File: src/rtl/sample_valid_pipe.sv
// sample_valid_pipe: valid/ready pipeline adding ADDEND to in_data; occupancy counter under SAMPLE_VALID_PIPE_OCC_EN
module sample_valid_pipe #(
    parameter int WIDTH  = 32,
    parameter int STAGES = 2,
    parameter int ADDEND = 42
) (
    input  logic                             clk,
    input  logic                             rst_n,
    input  logic                             input_valid,
    output logic                             input_ready,
    input  logic [WIDTH-1:0]                 in_data,
    input  logic                             flush,
    output logic                             output_valid,
    input  logic                             output_ready,
`ifdef SAMPLE_VALID_PIPE_OCC_EN
    output logic [$clog2(STAGES+1)-1:0]      occupancy,
`endif
    output logic [WIDTH-1:0]                 out
);
    localparam logic [WIDTH-1:0] ADD = WIDTH'(ADDEND);
    logic [STAGES-1:0] v, adv, up_v;
    logic [WIDTH-1:0]  d    [STAGES];
    logic [WIDTH-1:0]  up_d [STAGES];
    logic              accept;
    assign input_ready  = ~rst_n | (adv[0] & ~flush);
    assign accept       = rst_n & input_valid & input_ready;
    assign output_valid = v[STAGES-1];
    assign out          = d[STAGES-1];
    // a stage may move when its successor moves or it holds nothing
    always_comb begin
        adv[STAGES-1] = output_ready | ~v[STAGES-1];
        for (int i = STAGES - 2; i >= 0; i--) adv[i] = adv[i+1] | ~v[i];
    end
    // upstream feed of each stage: the adder for stage 0, the previous stage otherwise
    always_comb begin
        up_v[0] = accept;
        up_d[0] = in_data + ADD;
        for (int i = 1; i < STAGES; i++) begin
            up_v[i] = v[i-1];
            up_d[i] = d[i-1];
        end
    end
    // stage registers: flush drops valids only, data loads only with a valid item
    always_ff @(posedge clk or negedge rst_n) begin
        if (!rst_n) begin
            v <= '0;
            for (int i = 0; i < STAGES; i++) d[i] <= '0;
        end else begin
            for (int i = 0; i < STAGES; i++) begin
                if (flush) v[i] <= 1'b0;
                else if (adv[i]) v[i] <= up_v[i];
                if (!flush && adv[i] && up_v[i]) d[i] <= up_d[i];
            end
        end
    end
`ifdef SAMPLE_VALID_PIPE_OCC_EN
    logic xfer;
    assign xfer = v[STAGES-1] & output_ready;
    // count of items held: up on accept, down on output transfer
    always_ff @(posedge clk or negedge rst_n) begin
        if (!rst_n) occupancy <= '0;
        else if (flush) occupancy <= '0;
        else if (accept && !xfer) occupancy <= occupancy + 1'b1;
        else if (xfer && !accept) occupancy <= occupancy - 1'b1;
    end
`endif
endmodule

File: config.mk
export PLATFORM = ihp-sg13g2
export DESIGN_NAME = sample_valid_pipe
export DESIGN_NICKNAME = d
export VERILOG_FILES = /design/src/rtl/sample_valid_pipe.sv
export SDC_FILE = /design/constraint.sdc
export NUM_CORES = 1
export LEC_CHECK = 0
export BUFFER_PORTS_ARGS = -buffer_cell sg13g2_buf_2
export CORE_ASPECT_RATIO = 1.2
export CORE_MARGIN = 22
export CORE_UTILIZATION = 35
export CTS_CLUSTER_SIZE = 8
export DETAILED_ROUTE_END_ITERATION = 6
export PLACE_DENSITY = 0.66
export REMOVE_ABC_BUFFERS = 1
export SETUP_SLACK_MARGIN = 0.3
export SKIP_LAST_GASP = 1
export SYNTH_ARGS = -nofsm -noshare
export SYNTH_HDL_FRONTEND = slang
export SYNTH_SLANG_ARGS = --single-unit
File: constraint.sdc
create_clock -name clk -period 1.4 [get_ports clk]
set_input_delay 0.21 -clock clk [delete_from_list [all_inputs] [get_ports clk]]
set_output_delay 0.21 -clock clk [all_outputs]
set_load 0.01 [all_outputs]
# --- Word level (Yosys, flattened, before mapping) ---
# Index checks and enable logic that the tools add are counted.
word_totals:
  register_bits: 66
  in_bits: 37
  output_inout_bits: 34
  elab_cells: 26
classes:
  addsub: 1
  n_mux: 4
  bitwise: 10
  reduce_logical: 7
op_table:
  columns: ["operator", "count"]
  rows:
  - ["$add 32x6->32 const B", 1]
  - ["$logic_and 1x1->1", 4]
  - ["$mux 1", 4]
  - ["$not 1->1", 4]
  - ["$reduce_bool 2->1", 2]
  - ["$and 1x1->1", 3]
  - ["$or 1x1->1", 3]
  - ["$logic_not 1->1", 1]

# --- Depth between registers and ports, before layout ---
# Gate-level depths: netlist of run 1.
logic_depth:
  ltp_word: 8
  depth_mapped: 7
  depth_no_buf: 5

# --- Least setup slack after synthesis of run 1 ---
# No wires, ideal clock.
synth_timing:
  path_type: "input to register"
  from: "input port in_data[12]"
  to: "register d[60] (netlist name)"
  t_arrival_ns: 1.111
  t_required_ns: 1.274
  path_slack_ns: 0.162
  path_stages: 6
  path_buffers: 1
  cell_sequence: "nand4_1 -> or4_1 -> buf_4 -> nor4_2 -> xnor2_1 -> o21ai_1"
synth_via:
  elab_chain_len: 1
synth_lines:
  columns: ["element", "line_no", "text"]
  rows:
  - ["from (decl)", "11", "input logic [WIDTH-1:0] in_data,"]
  - ["$add 32x6->32", "37", "up_d[0] = in_data + ADD;"]
  - ["to (signal, indexed assignment)", "52", "if (!flush && adv[i] && up_v[i]) d[i] <= up_d[i];"]
  - ["to (decl)", "22", "logic [WIDTH-1:0] d [STAGES];"]
# Every way passes these cells.
# A chain may end at the register's enable or synchronous reset.

# --- Worst setup path after layout of run 1 ---
layout_timing:
  from: "register v[1]"
  to: "output port input_ready"
layout_via:
  elab_chain_len: 5
layout_lines:
  columns: ["element", "line_no", "text"]
  rows:
  - ["from (decl)", "21", "logic [STAGES-1:0] v, adv, up_v;"]
  - ["from (signal, indexed assignment)", "51", "else if (adv[i]) v[i] <= up_v[i];"]
  - ["$not 1->1", "31", "adv[STAGES-1] = output_ready | ~v[STAGES-1];"]
  - ["$or 1x1->1", "31", null]
  - ["$or 1x1->1", "32", "for (int i = STAGES - 2; i >= 0; i--) adv[i] = adv[i+1] | ~v[i];"]
  - ["$and 1x1->1", "25", "assign input_ready = ~rst_n | (adv[0] & ~flush);"]
  - ["$or 1x1->1", "25", null]
  - ["to (decl)", "10", "output logic input_ready,"]
# Every way passes these cells.

==> impl_metrics.py, run 1 <==
metrics = {
    "pwr": {
        "powerDensity_nw_per_um2": 868.1,
        "ir_worst_vdd_mv": 11.06,
        "p_total_w": 0.006373,
        "p_leak_nw": 616.0,
    },
    "final_layout": {
        "antenna_cells": 0,
        "final_core_util": 0.4482,
        "area_delta_synth_final_pct": 26.95,
        "final-seq-area_um2": 3233,
        "multi_input_area_um2": 2194,
        "final_cells": 408,
        "num-nets-final": 433,
        "layout-drive-gt1-share": 0.2770,
        "fillers": 973,
    },
    "die": {
        "tap_cells": 0,
        "initial_utilization": 0.3530,
        "die-area_um2": 29820,
        "rows": 37,
        "die_w_um": 161.3,
        "die_y_um": 184.8,
        "coreArea_um2": 16380,
        "num_io_pins": 71,
    },
    "place": {
        "finalWeightedCongestion": 0.5311,
        "place_hpwl_um": 8723,
        "place_worst_setup_slack_ps": -38.54,
        "placed_cells": 372,
        "portBuffers": 70,
    },
    "global_route": {
        "grt_pass1_vias": 2422,
        "grt_pass1_wl_um": 16770,
        "gr-total-overflow": 0,
        "track_usage": 0.05268,
        "antenna_found_initial": 0,
        "grt_start_max_net_pins": 17,
    },
    "timing": {
        "final_max_slew_viol_count": 0,
        "fmax_mhz": 950.5,
        "worst_slack_ps": 347.9,
        "setup_viol": 0,
        "final_hold_viol_count": 0,
        "slew_headroom": 0.8914,
        "worstMarginPinSlew_ps": 272.3,
        "rsz0062_at_grt": "true",
        "drv_fanout": 1,
        "skew_ps": 6.155,
        "finalCritPeriodShare": 0.7515,
        "period_minus_slack_ps": 1052,
    },
    "min_path": {
        "whs_path_depth": 2,
        "holdPathEnd": "v[0]",
        "hp-class": "input port to register",
        "hp-start": "flush",
    },
    "synthesis": {
        "synth_cell_types": 22,
        "syn_area_um2": 5782,
        "ys_ff_latch": 66,
        "ys_seq_area_frac": 0.5591,
        "syn_area_per_cell_um2": 18.77,
        "yosysWarnings": 1,
        "netlist_instances": 308,
    },
    "route": {
        "wirelength_metal2_um": 6263,
        "drc": 0,
        "vias": 2323,
        "drt_wl_total_um": 11020,
        "viasPerCell": 5.694,
        "avgRoutedWirePerCell_um": 27.00,
        "wl_metal3_um": 4530,
        "wl_metal4_um": 223,
        "drtPass1Iterations": 4,
        "ant_nets": 0,
        "initialDrtViolationCount": 73,
    },
    "clock_network": {
        "root_buffer": "buf_8",
        "path_clk_slew_ps": 30,
        "clkLatencyLatePin_ps": 290,
        "cts_tree": "built",
        "clock-sinks": 66,
        "cts_max_level": 4,
        "clock_path_buffers": 2,
        "cts_buffers": 17,
    },
    "outcome": {
        "failed_checks": "fanout limit",
        "outcome": "complete, but fails checks",
    },
    "critical_path": {
        "startpoint_type": "register",
        "endpoint_kind": "output port",
        "cp.required_ps": 1190,
        "crit_arrival_ps": 840,
        "reg2reg_depth": 5,
        "regToRegStartpoint": "v[1]",
        "worstSetupPathType": "register to output port",
        "path_max_fanout": 3,
        "rrSetupSlack_ps": 390,
        "crit-reg2reg-capture": "out[15]",
    },
    "job": {
        "cap_violations": 0,
    },
}
## cells by family after synthesis
kind of cell	after synthesis	share of synthesized area
simple gates	90	0.1393
mux	33	0.1035
flops	66	0.5591
xor+xnor	28	0.07029
compound gates	39	0.06307
buf+inv	52	0.06464
## registers in the layout, summed over array words and instances, names as in the netlist
| register | count |
|---|---|
| out | 32 |
| d | 32 |
| v | 2 |
## worst max path at each step
| stage | endpoint | startpoint | slack, ps |
|---|---|---|---|
| 4_1_cts | input_ready | v[1] | 290 |
| 5_1_grt | input_ready | v[1] | 280 |
| 3_3_place_gp | d[55] | output_ready | -10 |
| 6_report | input_ready | v[1] | 350 |
| 3_5_place_dp | d[60] | output_ready | -40 |
| 2_1_floorplan | d[33] | v[1] | -1040 |
## per-stage QoR
step	hold slack, ps	TNS [ps]	area (um2)
global placement	271.0	-37.28	6410
CTS	46.97	0	7265
floorplan	262.4	-60050	5441
global route	42.83	0	7341
finish	65.69	0	7341
detailed placement	275.8	-227.6	6410
## cells in the mapped netlist
library cell	number	area share
a21oi_1	4	0.0063
o21ai_1	32	0.050
and4_1	1	0.0025
xnor2_1	23	0.058
a21o_1	3	0.0066
mux2_1	33	0.10
and3_1	2	0.0044
and2_1	1	0.0016
nor3_1	11	0.017
inv_1	6	0.0056
buf_1	45	0.056
dfrbpq_1	66	0.56
nor4_1	6	0.011
xor2_1	5	0.013
nand3_1	6	0.0094
or4_1	1	0.0025
nor4_2	3	0.011
buf_4	1	0.0025
nor2_1	5	0.0063
nand4_1	7	0.013
nor2b_1	2	0.0031
nand2_1	45	0.056
## layout by cell type (no fill, tap or decap), types with 2 or more instances in the layout
master,netlist,layout
nor3_1,11,11
xor2_1,5,5
nor4_1,6,5
buf_1,45,26
nand2_1,45,44
dfrbpq_1,66,66
nand4_1,7,7
nor4_2,3,4
buf_16,0,16
nand3_1,6,6
buf_4,1,8
buf_8,0,2
nor2_1,5,5
a21o_1,3,3
a21oi_1,4,4
mux2_1,33,33
inv_1,6,19
and3_1,2,2
xnor2_1,23,23
o21ai_1,32,32
buf_2,0,80
## report_power, final
part	internal (W)	switching, W
clock network	0.00174	0.000698
logic	0.000374	0.000315
registers	0.00311	0.000135
total	0.00523	0.00115
## routing by layer
metal | part of all wire | global-route usage | vias to the layer above
Metal1 | - | - | 1268
Metal2 | 0.57 | 0.1412 | 1024
Metal3 | 0.41 | 0.07627 | 31
Metal4 | 0.020 | 0.001557 | 0
Metal5 | 0 | 0 | -
## layout make-up
cell class                 count  share of cell area
sequential                    66              0.4404
multi-input combinational    190              0.2988
timing repair buffer         115              0.1436
clock buffer                  17              0.1021
clock inverter                14             0.01038
inverter                       6            0.004696
## critical path, stage by stage, from the launching register on
cell	delay [ps]
dfrbpq_1	170
nor2b_2	130
nand2_2	80
inv_2	30
o21ai_1	50
buf_2	90
## timing repair
action,4_1_cts,5_1_grt
gates resized for setup,3,13
pin swaps,1,3
hold buffers,0,0
endpoints found under the setup margin,34,23
setup buffers,2,3
(Power assumes the default switching activity.)
==> inputs of run 2 (changes only) <==
- ABC_AREA: default -> 1
- clock period: 1.4 -> 1 ns (I/O delays scaled with it)
==> impl_metrics.py, run 2 <==
metrics = {
    "outcome": {
        "failed_checks": "fanout limit, setup timing",
        "outcome": "complete, but fails checks",
    },
    "global_route": {
        "grt_pass1_vias": 2902,
        "grt_start_max_net_pins": 17,
        "gr-total-overflow": 0,
        "antenna_found_initial": 0,
        "track_usage": 0.05727,
        "grt_pass1_wl_um": 18600,
    },
    "synthesis": {
        "synthTopCellsByArea": "dfrbpq_1 (57%), o21ai_1 (8.5%), nand2_1 (5.9%)",
        "ys_seq_area_frac": 0.5726,
        "netlist_instances": 354,
        "synthFlopType": "dfrbpq_1",
        "yosysMostFrequentCell": "dfrbpq_1",
        "ys_top_cells_by_count": "dfrbpq_1 (66), o21ai_1 (53), inv_1 (51), nand2_1 (46), buf_1 (44)",
        "syn_area_um2": 5646,
        "synth_top_area_share": 0.5726,
        "yosysWarnings": 1,
        "synth_cell_types": 22,
        "ys_ff_latch": 66,
        "synth.largest_area_cell": "dfrbpq_1",
        "syn_area_per_cell_um2": 15.95,
    },
    "final_layout": {
        "multi_input_area_um2": 1862,
        "area_delta_synth_final_pct": 52.51,
        "final_cell_mix": "buf_1 (118), buf_2 (75), inv_1 (61), dfrbpq_1 (54), o21ai_1 (53)",
        "fin_area_um2": 8611,
        "final_core_util": 0.5470,
        "final-seq-area_um2": 3255,
        "layout-drive-gt1-share": 0.3050,
        "final_cells": 577,
        "antenna_cells": 0,
        "fillers": 843,
        "layout.cells.most_common": "buf_1",
        "num-nets-final": 602,
    },
    "route": {
        "vias": 2900,
        "avgRoutedWirePerCell_um": 21.54,
        "drc": 0,
        "drtPass1Iterations": 4,
        "drt_wl_total_um": 12430,
        "viasPerCell": 5.026,
        "initialDrtViolationCount": 165,
        "ant_nets": 0,
    },
    "place": {
        "place_worst_setup_slack_ps": -1067,
        "finalWeightedCongestion": 0.5293,
        "portBuffers": 70,
        "placed_cell_area_um2": 6677,
        "placed_cells": 459,
        "place_hpwl_um": 8791,
    },
    "clock_network": {
        "root_buffer": "buf_4",
        "clock_path_buffers": 2,
        "clkLatencyLatePin_ps": 330,
        "clock-sinks": 66,
        "cts_max_level": 4,
        "cts_tree": "built",
        "cts_buffers": 17,
        "path_clk_slew_ps": 30,
    },
    "pwr": {
        "p_leak_nw": 522.7,
        "powerDensity_nw_per_um2": 910.5,
        "ir_worst_vdd_mv": 19.23,
        "p_total_w": 0.007841,
    },
    "timing": {
        "rsz0062_at_grt": "true",
        "final_max_slew_viol_count": 0,
        "slew_headroom": 0.9033,
        "worst_slack_ps": -865.2,
        "skew_ps": 2.179,
        "fmax_mhz": 536.1,
        "worstMarginPinSlew_ps": 242.4,
        "drv_fanout": 1,
        "final_hold_viol_count": 0,
        "finalCritPeriodShare": 1.865,
        "setup_viol": 20,
        "period_minus_slack_ps": 1865,
    },
    "min_path": {
        "hp-class": "input port to register",
        "hp-start": "in_data[30]",
    },
    "die": {
        "die-area_um2": 29290,
        "initial_utilization": 0.3587,
        "tap_cells": 0,
        "coreArea_um2": 15740,
        "num_io_pins": 71,
        "rows": 36,
        "die_y_um": 183.1,
        "die_w_um": 159.9,
    },
    "critical_path": {
        "startpoint_type": "input port",
        "crit_arrival_ps": 2070,
        "path_max_fanout": 2,
        "crit_start": "in_data[2]",
        "regToRegStartpoint": "v[1]",
        "worstSetupPathType": "input port to register",
        "max_stage_delay_ps": 100,
        "cp.required_ps": 1200,
        "critPathSlowestCell": "nand3b_1",
        "endpoint_kind": "register",
        "crit_top_cell": "buf_1",
        "rrSetupSlack_ps": -70,
    },
    "job": {
        "cap_violations": 0,
    },
}
-- run 2: changes by cell type after synthesis, sizes merged, moves of 6 or more --
cell,delta
inv,+45
mux2,-25
o21ai,+21
xnor2,-19
nand3,+14
nor2,+13
nor4,-9
nand2b,+8
nand2,+6
-- run 2: where the power goes --
part / total, W / switching, W / internal, W
clock network: 0.00203 / 0.000784 / 0.00125
registers: 0.00444 / 0.000157 / 0.00429
logic: 0.00137 / 0.000571 / 0.000794
total: 0.00784 / 0.00151 / 0.00633
-- run 2: layout make-up --
type	count	area share
Timing Repair Buffer	237	0.3171
Sequential cell	66	0.3780
Clock buffer	17	0.04551
Multi-Input combinational cell	192	0.2162
Clock inverter	14	0.008850
Inverter	51	0.03434
-- run 2: what timing repair did --
item,4_1_cts,5_1_grt
gates cloned,0,0
setup buffers,71,13
resized for setup,59,45
pin swaps,14,20
endpoints found under the setup margin,99,99
hold buffers,3,0
hold endpoints to repair,3,0
-- run 2: worst paths after layout --
path | endpoint | depth (start not counted)
setup reg to reg | d[58] | 7
hold / removal | d[62] | 3
max in group asynchronous | out[26] | 4
min in group asynchronous | v[1] | 2
setup / recovery | d[36] | 30
hold reg to reg | d[33] | 2
-- run 2: metal layers --
layer	wire length (um)	vias up	GRT usage
Metal4	243	0	0
Metal2	7310	1252	0.1531
Metal3	4877	50	0.08445
Metal5	0	-	0
Metal1	-	1598	-
-- run 2: cell families (layout without fill, tap and decap cells) --
family | count (synthesis) | count (layout) | share of synthesized area
compound gates | 63 | 63 | 0.1025
xor+xnor | 4 | 4 | 0.01028
buf+inv | 96 | 319 | 0.1083
flops | 66 | 66 | 0.5726
mux | 8 | 8 | 0.02571
simple gates | 117 | 117 | 0.1806
-- run 2: stage by stage --
step / TNS, ps / hold slack, ps
after global placement: -13670 / 276.2
after CTS: -8716 / 16.88
after global routing: -14110 / 22.38
after detailed placement: -14490 / 279.6
final: -10670 / 32.99
after floorplan: -50560 / 202.7
-- run 2: worst max-delay path, delay by kind of cell --
| kind | cells | cell delay [ps] |
|---|---|---|
| AOI/OAI and AO/OA | 1 | 50 |
| buffers and inverters | 25 | 1640 |
| and+or+nand+nor | 4 | 230 |
==> inputs of run 3 (changes only) <==
- PLACE_DENSITY: 0.66 -> 0.68
==> impl_metrics.py, run 3 (synthesized netlist as in run 2, its figures left out) <==
metrics = {
    "outcome": {
        "outcome": "complete, but fails checks",
        "failed_checks": "fanout limit, setup timing",
    },
    "timing": {
        "setup_viol": 24,
        "final_max_slew_viol_count": 0,
        "final_hold_viol_count": 0,
        "fmax_mhz": 504.9,
        "worst_slack_ps": -980.4,
        "fin_setup_tns_ps": -9605,
        "rsz0062_at_grt": "true",
        "skew_ps": 3.399,
        "worstMarginPinSlew_ps": 239.0,
        "period_minus_slack_ps": 1980,
        "slew_headroom": 0.9047,
        "finalCritPeriodShare": 1.980,
        "drv_fanout": 1,
    },
    "place": {
        "place_hpwl_um": 9084,
        "placed_cells": 464,
        "finalWeightedCongestion": 0.5316,
        "portBuffers": 70,
    },
    "clock_network": {
        "cts_buffers": 17,
        "clock_path_buffers": 2,
        "cts_max_level": 4,
        "root_buffer": "buf_4",
        "cts_tree": "built",
        "path_clk_slew_ps": 30,
        "clock-sinks": 66,
        "clkLatencyLatePin_ps": 340,
    },
    "route": {
        "drtPass1Iterations": 4,
        "viasPerCell": 5.160,
        "drc": 0,
        "avgRoutedWirePerCell_um": 23.26,
        "initialDrtViolationCount": 134,
        "drt_wl_total_um": 13540,
        "ant_nets": 0,
        "vias": 3003,
    },
    "global_route": {
        "antenna_found_initial": 0,
        "grt_pass1_vias": 3016,
        "grt_start_max_net_pins": 17,
        "gr-total-overflow": 0,
        "grt_pass1_wl_um": 19830,
        "track_usage": 0.06146,
    },
    "final_layout": {
        "num-nets-final": 607,
        "layout-drive-gt1-share": 0.3282,
        "layout.cells.most_common": "buf_1",
        "antenna_cells": 0,
        "final_cell_mix": "buf_1 (113), buf_2 (80), inv_1 (62), dfrbpq_1 (54), o21ai_1 (53)",
        "final_cells": 582,
        "area_delta_synth_final_pct": 57.87,
    },
    "min_path": {
        "hp-class": "input port to register",
        "whs_path_depth": 3,
    },
    "critical_path": {
        "crit_arrival_ps": 2200,
        "startpoint_type": "input port",
        "worstSetupPathType": "input port to register",
        "cp.required_ps": 1220,
        "rrSetupSlack_ps": -40,
        "endpoint_kind": "register",
        "crit_start": "in_data[2]",
        "reg2reg_depth": 8,
        "crit_top_cell": "buf_1",
        "regToRegStartpoint": "v[1]",
        "max_stage_delay_ps": 80,
        "critPathSlowestCell": "buf_2",
        "crit-reg2reg-capture": "d[39]",
        "worstSetupEndpoint": "d[34]",
        "path_max_fanout": 2,
    },
    "pwr": {
        "switching_power_w": 0.001540,
        "p_int_w": 0.006357,
        "sequentialPowerShare": 0.563,
        "p_sw_frac": 0.1950,
        "ir_worst_vdd_mv": 13.36,
        "powerDensity_nw_per_um2": 885.9,
        "p_leak_nw": 510.2,
        "p_comb_frac": 0.180,
        "p_clk_frac": 0.257,
    },
    "job": {
        "cap_violations": 0,
    },
    "die": {
        "num_io_pins": 71,
        "die_y_um": 183.1,
        "tap_cells": 0,
        "die-area_um2": 29290,
        "die_w_um": 159.9,
        "rows": 36,
        "coreArea_um2": 15740,
        "initial_utilization": 0.3587,
    },
}
-- run 3: cell types whose count changed in the layout (fill, tap and decap cells not counted), sizes merged --
cell | before | now
buf | 251 | 256
-- run 3: worst min path at each step --
stage	from	endpoint	slack (ps)
floorplan	flush	v[0]	200
global placement	out[10]	out[10]	280
detailed placement	out[12]	out[12]	280
CTS	in_data[30]	d[62]	40
global route	in_data[1]	d[33]	30
finish	in_data[30]	d[62]	60
-- run 3: routing by layer --
layer   share of wire  wire length, um  GRT usage  vias up
Metal3           0.38             5160    0.08835       79
Metal2           0.59             7981     0.1651     1315
Metal4          0.029              393   0.002185        0
Metal5              0                0          0        -
Metal1              -                -          -     1609
-- run 3: power by group through the flow --
stage | Sequential, W | Clock [W] | Combinational (W)
after floorplan | 0.00448 | 0 | 0.000351
after global placement | 0.00443 | 0 | 0.000917
after detailed placement | 0.00445 | 0 | 0.000945
after CTS | 0.00441 | 0.00206 | 0.00124
after global routing | 0.00448 | 0.00220 | 0.00156
final | 0.00445 | 0.00203 | 0.00142
-- run 3: through the flow --
stage	instance area, um2	util	setup slack (ps)	total power [W]	hold WS [ps]
after floorplan	5313	-	-1054	0.004834	202.7
after global placement	6693	0.4252	-970.9	0.005349	276.2
after detailed placement	6693	0.4252	-1006	0.005392	279.6
after CTS	8402	0.5338	-625.4	0.007711	42.64
after global routing	8914	0.5663	-1064	0.008236	33.62
final	8914	0.5663	-980.4	0.007897	61.97
-- run 3: final cells by class --
type	count	area (um2)
Fill cell	846	6828
Multi-Input combinational cell	192	1887
Clock inverter	14	76.20
Inverter	51	293.9
Clock buffer	17	391.9
Timing Repair Buffer	242	3010
Sequential cell	66	3255
-- run 3: timing repair --
action | 4_1_cts | 5_1_grt
gates resized for setup | 66 | 67
setup buffers | 71 | 13
pin swaps | 17 | 13
endpoints found under the setup margin | 99 | 108
hold buffers | 3 | 0
endpoints found under the hold margin | 2 | 0
-- run 3: worst max-delay path: cells and delay by family --
kind | cells | cell delay (ps)
and+or+nand+nor | 1 | 40
AOI/OAI and AO/OA | 2 | 110
buffers and inverters | 27 | 1890
